==> src/rtl/mips_data_mem_responder_if.sv <==
// Harvard data-port bundle between the CPU (master) and the data RAM responder (slave).
interface mips_data_mem_responder_if;
  logic        clk_enable;
  logic [31:0] data_address;
  logic        data_read;
  logic        data_write;
  logic [31:0] data_writedata;
  logic [31:0] data_readdata;

  modport master (
    output clk_enable, data_address, data_read, data_write, data_writedata,
    input  data_readdata
  );

  modport slave (
    input  clk_enable, data_address, data_read, data_write, data_writedata,
    output data_readdata
  );
endinterface

==> src/rtl/mips_data_mem_responder.sv <==
// Word-addressed data RAM for the CPU data port: zero-fill sweep after reset, sticky error flags.
// Optional access counters enabled by defining DMEM_ACCESS_CNT_EN.
module mips_data_mem_responder #(
  parameter int unsigned ADDR_W    = 5,
  parameter logic [31:0] BASE_ADDR = 32'h1000,
  parameter int unsigned CNT_W     = 16
) (
  input  logic                     clk,
  input  logic                     reset,
  mips_data_mem_responder_if.slave bus,
  output logic                     mem_ready_o,
  output logic                     access_err_o,
  output logic [1:0]               err_code_o,
  output logic [CNT_W-1:0]         rd_count_o,
  output logic [CNT_W-1:0]         wr_count_o
);

  localparam int unsigned DEPTH = 2 ** ADDR_W;

  typedef enum logic {
    ST_CLEAR,
    ST_READY
  } state_e;

  state_e              state_q, state_d;
  logic [ADDR_W-1:0]   ptr_q, ptr_d;
  logic                access_err_q, access_err_d;
  logic [1:0]          err_code_q, err_code_d;
  logic [31:0]         mem_q [DEPTH];

  logic                ready;
  logic                hit;
  logic                aligned;
  logic                active;
  logic                rd_ok;
  logic                wr_ok;
  logic                err_any;
  logic [1:0]          err_sel;
  logic [ADDR_W-1:0]   index;

  // The window is aligned to its own size, so a hit is just a match of the upper address bits.
  assign ready   = (state_q == ST_READY);
  assign hit     = (bus.data_address[31:ADDR_W+2] == BASE_ADDR[31:ADDR_W+2]);
  assign aligned = (bus.data_address[1:0] == 2'b00);
  assign index   = bus.data_address[ADDR_W+1:2];
  assign active  = ready & bus.clk_enable & (bus.data_read | bus.data_write);
  assign rd_ok   = ready & bus.data_read & ~bus.data_write & hit & aligned;
  assign wr_ok   = ready & bus.data_write & ~bus.data_read & hit & aligned & bus.clk_enable;

  assign bus.data_readdata = rd_ok ? mem_q[index] : 32'h0;

  always_comb begin
    err_sel = 2'b00;
    if (bus.data_read && bus.data_write) begin
      err_sel = 2'b11;
    end else if (!aligned) begin
      err_sel = 2'b01;
    end else if (!hit) begin
      err_sel = 2'b10;
    end
  end

  assign err_any = active & (err_sel != 2'b00);

  always_comb begin
    state_d      = state_q;
    ptr_d        = ptr_q;
    access_err_d = access_err_q;
    err_code_d   = err_code_q;
    case (state_q)
      ST_CLEAR: begin
        if (bus.clk_enable) begin
          if (&ptr_q) begin
            state_d = ST_READY;
          end else begin
            ptr_d = ptr_q + 1'b1;
          end
        end
      end
      ST_READY: begin
        // Only the first error's code is kept; later ones just keep the flag set.
        if (err_any) begin
          access_err_d = 1'b1;
          if (!access_err_q) begin
            err_code_d = err_sel;
          end
        end
      end
      default: state_d = ST_CLEAR;
    endcase
  end

  always_ff @(posedge clk or negedge reset) begin
    if (!reset) begin
      state_q      <= ST_CLEAR;
      ptr_q        <= '0;
      access_err_q <= 1'b0;
      err_code_q   <= 2'b00;
    end else begin
      state_q      <= state_d;
      ptr_q        <= ptr_d;
      access_err_q <= access_err_d;
      err_code_q   <= err_code_d;
    end
  end

  // The array has no reset; the sweep owns the write port until READY.
  always_ff @(posedge clk) begin
    if (state_q == ST_CLEAR && bus.clk_enable) begin
      mem_q[ptr_q] <= 32'h0;
    end else if (wr_ok) begin
      mem_q[index] <= bus.data_writedata;
    end
  end

  assign mem_ready_o  = ready;
  assign access_err_o = access_err_q;
  assign err_code_o   = err_code_q;

`ifdef DMEM_ACCESS_CNT_EN
  logic [CNT_W-1:0] rd_count_q, rd_count_d;
  logic [CNT_W-1:0] wr_count_q, wr_count_d;

  assign rd_count_d = rd_count_q + CNT_W'(rd_ok & bus.clk_enable);
  assign wr_count_d = wr_count_q + CNT_W'(wr_ok);

  always_ff @(posedge clk or negedge reset) begin
    if (!reset) begin
      rd_count_q <= '0;
      wr_count_q <= '0;
    end else begin
      rd_count_q <= rd_count_d;
      wr_count_q <= wr_count_d;
    end
  end

  assign rd_count_o = rd_count_q;
  assign wr_count_o = wr_count_q;
`else
  assign rd_count_o = '0;
  assign wr_count_o = '0;
`endif

endmodule

==> src/flat_wrapper.sv <==
// flat-port wrapper written by rule: the top's interface ports become plain ports
module mips_data_mem_responder_flat 
#(
  parameter int unsigned ADDR_W    = 5,
  parameter logic [31:0] BASE_ADDR = 32'h1000,
  parameter int unsigned CNT_W     = 16
)
  (clk, reset, mem_ready_o, access_err_o, err_code_o, rd_count_o, wr_count_o, bus_clk_enable, bus_data_address, bus_data_read, bus_data_write, bus_data_writedata, bus_data_readdata);
  mips_data_mem_responder_if bus_i ();
  input  logic clk;
  input  logic reset;
  output logic mem_ready_o;
  output logic access_err_o;
  output logic [1:0] err_code_o;
  output logic [CNT_W-1:0] rd_count_o;
  output logic [CNT_W-1:0] wr_count_o;
  input wire logic [$bits(bus_i.clk_enable)-1:0] bus_clk_enable;
  input wire logic [$bits(bus_i.data_address)-1:0] bus_data_address;
  input wire logic [$bits(bus_i.data_read)-1:0] bus_data_read;
  input wire logic [$bits(bus_i.data_write)-1:0] bus_data_write;
  input wire logic [$bits(bus_i.data_writedata)-1:0] bus_data_writedata;
  output wire logic [$bits(bus_i.data_readdata)-1:0] bus_data_readdata;
  assign bus_i.clk_enable = bus_clk_enable;
  assign bus_i.data_address = bus_data_address;
  assign bus_i.data_read = bus_data_read;
  assign bus_i.data_write = bus_data_write;
  assign bus_i.data_writedata = bus_data_writedata;
  assign bus_data_readdata = bus_i.data_readdata;
  mips_data_mem_responder #(.ADDR_W(ADDR_W), .BASE_ADDR(BASE_ADDR), .CNT_W(CNT_W)) u_core (.clk(clk), .reset(reset), .bus(bus_i), .mem_ready_o(mem_ready_o), .access_err_o(access_err_o), .err_code_o(err_code_o), .rd_count_o(rd_count_o), .wr_count_o(wr_count_o));
endmodule
==> config.mk <==
export PLATFORM = ihp-sg13g2
export DESIGN_NAME = mips_data_mem_responder_flat
export DESIGN_NICKNAME = d
export VERILOG_FILES = /design/src/rtl/mips_data_mem_responder_if.sv /design/src/rtl/mips_data_mem_responder.sv /design/src/flat_wrapper.sv
export SDC_FILE = /design/constraint.sdc
export NUM_CORES = 1
export LEC_CHECK = 0
export BUFFER_PORTS_ARGS = -buffer_cell sg13g2_buf_4
export CORE_MARGIN = 30
export CORE_UTILIZATION = 62
export DETAILED_ROUTE_END_ITERATION = 10
export PLACE_DENSITY = 0.83
export SETUP_SLACK_MARGIN = 0.4
export SYNTH_ARGS = -nofsm -noshare
export SYNTH_HDL_FRONTEND = slang
export SYNTH_SLANG_ARGS = --single-unit
==> constraint.sdc <==
create_clock -name clk -period 1.6 [get_ports clk]
set_input_delay 0.16 -clock clk [delete_from_list [all_inputs] [get_ports clk]]
set_output_delay 0.16 -clock clk [all_outputs]
set_load 0.1 [all_outputs]
==> results.yml, run 1 <==
run_status:
  run_status: "finished with violations"
  violated_checks: "fanout limit, setup timing"
detailed_routing:
  detailroute.wirelength.metal4_mm: 134
  via_count_of_the_routed_design: 63700
  detailedRoute.firstPassIterationCount: 8
  number_of_vias_per_cell: 9.16
  metal3_wl_mm: 147
  routed_length_on_metal2_mm: 164
  remaining_drc_errors: 0
  route.antenna.remaining_nets: 0
  detail_route.wl_per_cell_um: 64.8
  drt_iter0_markers: 12300
  wirelength_mm: 451
floorplanning:
  fp.dieH_um: 454
  std_cell_rows: 104
  core_um2: 155000
  design.die.area_um2: 206000
  floorplan.die.width_um: 454
  tapCellCount: 0
  io_pins: 137
  initial_utilization_pct: 62.2
yosys:
  synthTopCellsByCount: "o21ai_1 (2053), dfrbpq_1 (1033), mux4_1 (320)"
  syn_area_um2: 96200
  yosysMostFrequentCell: "o21ai_1"
  synth-main-ff-cell: "dfrbpq_1"
  synthesis.yosys.warnings: 1
  synthesis.instances: 4640
  synthDominantCellAreaShare_pct: 52.6
  synth-seq-cells: 1033
  syn_area_per_cell_um2: 20.7
  synth_area_leader_cell: "dfrbpq_1"
  yosysUniqueCellTypes: 30
  seq_area_frac_synth_pct: 52.6
  synthTopCellsByArea: "dfrbpq_1 (53%), o21ai_1 (19%), mux4_1 (13%)"
worst_setup_path:
  critPathArrivalTime_ns: 2.63
  cp_common_cell: "buf_2"
  required_ns: 1.82
  timing.critical_path.to_type: "register"
  crit_fanout: 4
  crit_path_top_delay_cell: "nor4_2"
  worstSetupPathType: "reg2reg"
  first_element_of_the_critical_path: "u_core.mem_ready_o$_DFF_PN0_"
  crit_path_cell_trace: "and2_1 > nand4_1 > buf_2 > buf_8 > buf_1 > buf_2 > nor4_2 > buf_1 > buf_2 > buf_8 > buf_16 > buf_16 > nand3_1 > buf_4 > o21ai_1"
  worstSetupEndpoint: "u_core.mem_q[0][7]$_DFFE_PP_"
  timing.reg2reg.worst_path_depth: 15
  rr_startpoint: "u_core.mem_ready_o$_DFF_PN0_"
  regToRegSetupSlack_ns: -0.81
  cp-start-kind: "register"
  longest_individual_stage_delay_on_the_worst_path_ns: 0.25
  worstReg2RegEnd: "u_core.mem_q[0][7]$_DFFE_PP_"
grt:
  grt_pass1_wl_mm: 500
  grt-ovfl-total: 0
  grt_usage_pct: 21.8
  grt_pass1_vias: 52400
  antenna_violations_before_repair: 1
  grt_start_max_net_pins: 17
placed_design:
  dp_slack_ns: -0.521
  buffer_ports.inserted: 104
  gp_routability_congestion: 0.548
  dpl.hpwl_mm: 167
  dp_cells: 6172
power:
  comb_power_share_pct: 21.4
  power_report.internal_total_mw: 60.4
  p_leak_nw: 2900
  switching_share_pct: 23.5
  power.density_nw_per_um2: 561
  switchingPower_mw: 18.5
  ir_worst_vdd_mv: 18.8
  seq_power_share_pct: 44.5
  power.share.clock_pct: 34.1
cts:
  cts-buffers-inserted: 179
  cts.sink_count: 1033
  cts_tree: "built"
  clkSlewWorstSetupHoldPaths_ns: 0.03
  insertion_delay_ns: 0.44
  clock_tree.htree_level_count: 5
  clk_root_buffer_cell: "buf_16"
  ctsLongestPathBuffers: 4
sta:
  fmaxAchievable_mhz: 416
  fanout_violations: 1
  timing.slew.headroom_pct: 81.0
  postLayoutSetupSlackWorst_ns: -0.806
  hold-worst-slack_ns: 0.0788
  period_minus_slack_ns: 2.41
  report.final.setup_viol: 1058
  rsz0062_at_grt: "yes"
  timing.final.crit_share_pct: 150
  count_of_endpoints_failing_hold_in_the_final_timing_report: 0
  final.setup_skew_ns: 0.0210
  worst_pin_slew_ns: 0.476
  timing_max_transition_violations_final: 0
layout:
  final_layout_size_suffix_gt1_share_pct: 23.1
  fin_cells: 6955
  syn2layout_area_growth_pct: 46.5
  fin_nets: 7021
worst_hold_path:
  hp-class: "in2reg"
flow_run:
  max_cap_check_violation_count: 0
-- cells in the final DEF (no fill, tap or decap), types with 17 or more instances in the layout --
master / count
o21ai_1: 2053
dfrbpq_1: 1028
tiehi: 1024
buf_16: 617
buf_1: 505
buf_4: 401
buf_8: 347
mux4_1: 320
nand3_1: 226
buf_2: 171
nand2_1: 39
a22oi_1: 37
tielo: 32
dlygate4sd3_1: 28
inv_2: 18
nor4_2: 17
-- worst min-delay path by stage --
stage	from	end	slack, ns	depth (start not counted)
2_1_floorplan	reset	u_core.access_err_o$_DFFE_PN0P_	0.26	0
3_3_place_gp	u_core.mem_q[18][3]$_DFFE_PP_	u_core.mem_q[18][3]$_DFFE_PP_	0.28	2
3_5_place_dp	u_core.mem_q[16][9]$_DFFE_PP_	u_core.mem_q[16][9]$_DFFE_PP_	0.28	2
4_1_cts	bus_data_writedata[26]	u_core.mem_q[6][26]$_DFFE_PP_	0.0002	3
5_1_grt	bus_data_writedata[4]	u_core.mem_q[7][4]$_DFFE_PP_	0.004	3
6_report	bus_data_writedata[4]	u_core.mem_q[7][4]$_DFFE_PP_	0.08	3
-- kinds of logic after synthesis --
| group | count (synthesis) | share of synthesized area [%] |
|---|---|---|
| AO/OA/AOI/OAI | 2105 | 20.0 |
| buffers and inverters | 850 | 11.5 |
| flip-flops | 1033 | 52.6 |
| multiplexers | 321 | 12.7 |
| other | 2 | 0.0151 |
| AND/OR/NAND/NOR | 329 | 3.20 |
-- cell type report --
| type | count | area [µm²] |
|---|---|---|
| multi-input combinational | 2755 | 34600 |
| fill | 2183 | 13900 |
| sequential | 1033 | 50600 |
| timing repair buffer | 1887 | 39400 |
| tie | 1056 | 7660 |
| clock inverter | 1 | 5.44 |
| clock buffer | 182 | 8260 |
| inverter | 40 | 327 |
| antenna | 1 | 5.44 |
-- critical path: cells and delay by family (launching register included) --
family / cells / cell delay (ns)
AO/OA/AOI/OAI: 1 / 0.24
AND/OR/NAND/NOR: 4 / 0.71
buffers and inverters: 10 / 1.04
flip-flops: 1 / 0.20
-- state kept, by name, summed over array words and instances, names as in the netlist --
register	flops
u_core.access_err_o	1
u_core.err_code_o	2
u_core.mem_q	1024
u_core.mem_ready_o	1
u_core.ptr_q	5
-- repair_timing --
item / 4_1_cts / 5_1_grt
setup buffers: 252 / 319
endpoints found under the hold margin: 212 / 2
hold buffers: 27 / 1
resized for setup: 676 / 488
endpoints found under the setup margin: 1056 / 1063
pin swaps: 283 / 267
-- routing by layer --
metal / vias to the layer above / global-route usage, % / part of all wire [%]
Metal4: 1166 / 11.8 / 30
Metal1: 21700 / - / -
Metal2: 29800 / 53.0 / 36
Metal5: - / 0.142 / 1.2
Metal3: 11100 / 26.1 / 33
-- power by group through the flow --
stage	registers (mW)	clock network (mW)	logic (mW)
2_1_floorplan	35.4	0	7.15
3_3_place_gp	35.4	0	9.20
3_5_place_dp	35.4	0	9.40
4_1_cts	35.1	24.9	12.0
5_1_grt	35.1	27.0	16.8
6_report	35.1	26.9	16.9
-- per-stage QoR --
stage	total power, mW	area [µm²]	util (%)	TNS (ns)
detailed placement	44.8	113000	72.7	-389.31
CTS	72.1	132000	85.3	-146.59
floorplan	42.6	105000	-	-0.368
global route	78.9	141000	91.0	-548.49
finish	79.0	141000	91.0	-523.58
global placement	44.6	112000	72.7	-382.86
No activity file was read; power rests on OpenSTA's default activity.
==> run 2, diff against run 1 <==
--- a/config.mk
+++ b/config.mk
@@ -6,10 +6,12 @@
 export NUM_CORES = 1
 export LEC_CHECK = 0
 export BUFFER_PORTS_ARGS = -buffer_cell sg13g2_buf_4
+export CORE_ASPECT_RATIO = 1.2
 export CORE_MARGIN = 30
 export CORE_UTILIZATION = 62
 export DETAILED_ROUTE_END_ITERATION = 10
 export PLACE_DENSITY = 0.83
+export REMOVE_ABC_BUFFERS = 1
 export SETUP_SLACK_MARGIN = 0.4
 export SYNTH_ARGS = -nofsm -noshare
 export SYNTH_HDL_FRONTEND = slang
==> results.yml, run 2 (synthesis results as in run 1) <==
sta:
  hold-worst-slack_ns: 0.175
  postLayoutSetupSlackWorst_ns: -0.684
  period_minus_slack_ns: 2.28
  timing_max_transition_violations_final: 0
  setup_tns_ns: -414.24
  fmaxAchievable_mhz: 438
  fanout_violations: 1
  timing.final.crit_share_pct: 143
  report.final.setup_viol: 1056
  rsz0062_at_grt: "yes"
  timing.slew.headroom_pct: 79.7
  count_of_endpoints_failing_hold_in_the_final_timing_report: 0
  final.setup_skew_ns: 0.0175
  worst_pin_slew_ns: 0.510
cts:
  cts-buffers-inserted: 179
  clock_tree.htree_level_count: 5
  cts_tree: "built"
  insertion_delay_ns: 0.44
  clkSlewWorstSetupHoldPaths_ns: 0.03
  cts.sink_count: 1033
  clk_root_buffer_cell: "buf_16"
  ctsLongestPathBuffers: 4
detailed_routing:
  detailedRoute.firstPassIterationCount: 5
  detailroute.wirelength.metal4_mm: 122
  wirelength_mm: 445
  route.antenna.remaining_nets: 0
  number_of_vias_per_cell: 9.13
  detail_route.wl_per_cell_um: 64.4
  routed_length_on_metal2_mm: 160
  metal3_wl_mm: 155
  drt_iter0_markers: 12100
  remaining_drc_errors: 0
  via_count_of_the_routed_design: 63100
worst_setup_path:
  worstSetupPathType: "in2reg"
  rr_startpoint: "u_core.mem_ready_o$_DFF_PN0_"
  timing.reg2reg.worst_path_depth: 11
  worstReg2RegEnd: "u_core.mem_q[17][5]$_DFFE_PP_"
  timing.critical_path.to_type: "register"
  regToRegSetupSlack_ns: -0.62
  first_element_of_the_critical_path: "bus_data_address[11]"
  required_ns: 1.83
  crit_fanout: 8
  critPathArrivalTime_ns: 2.52
  cp-start-kind: "input port"
placed_design:
  dpl.hpwl_mm: 162
  buffer_ports.inserted: 104
  dp_slack_ns: -0.475
  dpl_cell_area_um2: 113000
  gp_routability_congestion: 0.482
layout:
  fin_nets: 6978
  registers.top_by_ff_count: "u_core.mem_q"
  largest_register_ff_count: 1024
  final_layout_size_suffix_gt1_share_pct: 23.4
  layout_commonest_cell: "o21ai_1"
  syn2layout_area_growth_pct: 46.9
  highest_count_cells_in_the_layout_ignoring_fill_and_taps: "o21ai_1 (2053), dfrbpq_1 (1028), tiehi (1024)"
  antenna_cells: 0
  design_area_um2: 141000
worst_hold_path:
  whs_endpoint: "u_core.err_code_o[1]$_DFFE_PN0P_"
  whs_path_depth: 4
  hp-class: "in2reg"
  min_from: "bus_data_write"
floorplanning:
  fp.dieH_um: 491
  initial_utilization_pct: 62.2
  tapCellCount: 0
  floorplan.die.width_um: 420
  std_cell_rows: 114
  design.die.area_um2: 206000
  core_um2: 155000
  io_pins: 137
grt:
  groute.layer.metal3.usage_pct: 28.3
  antenna_violations_before_repair: 0
  grt_pass1_vias: 54000
  globalRoutemetal2Util_pct: 55.1
  grt-ovfl-total: 0
  grt_pass1_wl_mm: 517
  highest_utilization_routing_layer_at_the_global_route_stage: "Metal2"
  groute.layer.metal4.usage_pct: 10.4
  grt_usage_pct: 22.5
  grt_start_max_net_pins: 17
flow_run:
  max_cap_check_violation_count: 0
run_status:
  run_status: "finished with violations"
  violated_checks: "fanout limit, setup timing"
power:
  p_leak_nw: 2870
  total_power_mw: 81.2
  power.density_nw_per_um2: 575
  ir_worst_vdd_mv: 13.1
## run 2: cell types whose count changed in the layout (fill, tap and decap cells not counted), sizes merged
cell	previous run	this run
dlygate4sd3	28	37
buf	2041	1989
antennanp	1	0
## run 2: power by group
part           switching [mW]  internal [mW]  total [mW]
combinational            8.62           10.7        19.3
sequential              0.106           35.0        35.1
clock                    10.2           16.6        26.8
total                    18.9           62.3        81.2
## run 2: per-stage QoR
step	cells	util [%]
floorplan	4884	-
global placement	6198	73.2
detailed placement	6209	73.3
CTS	6662	87.6
global route	6911	91.3
finish	6911	91.3
## run 2: final cells by class
class | count | area, µm²
multi-input cells | 2755 | 34600
clock inverters | 1 | 5.44
fillers | 2221 | 13400
inverters | 40 | 241
flip-flops and latches | 1033 | 50600
tie cells | 1056 | 7660
repair buffers | 1844 | 39900
clock buffers | 182 | 8260
## run 2: layer usage
layer / vias to the layer above / share of wire, %
Metal5: - / 1.9
Metal4: 1264 / 27
Metal3: 10600 / 35
Metal2: 29700 / 36
Metal1: 21600 / -
## run 2: worst max-delay path by stage
stage                                         end  cells after the start
finish              u_core.mem_q[17][5]$_DFFE_PP_                     17
global route        u_core.mem_q[17][5]$_DFFE_PP_                     17
CTS                          bus_data_readdata[4]                     11
detailed placement  u_core.mem_q[31][5]$_DFFE_PP_                     12
global placement    u_core.mem_q[19][7]$_DFFE_PP_                     11
floorplan           u_core.mem_q[11][0]$_DFFE_PP_                      6
## run 2: worst max-delay path, cell delays in order
cell and delay (ns):
buf_4 0.06, nor4_2 0.17, nand4_1 0.15, buf_2 0.13, buf_1 0.09, buf_1 0.08
buf_1 0.07, buf_2 0.09, buf_8 0.09, buf_1 0.07, nor4_2 0.21, buf_2 0.19
buf_16 0.11, buf_8 0.08, buf_2 0.12, nand3_1 0.28, o21ai_1 0.35
## run 2: timing repair
action	CTS	global route
setup endpoints to repair	1056	1057
gates resized for setup	920	304
pin swaps	382	199
hold endpoints to repair	295	0
setup buffers	233	249
hold buffers	37	0
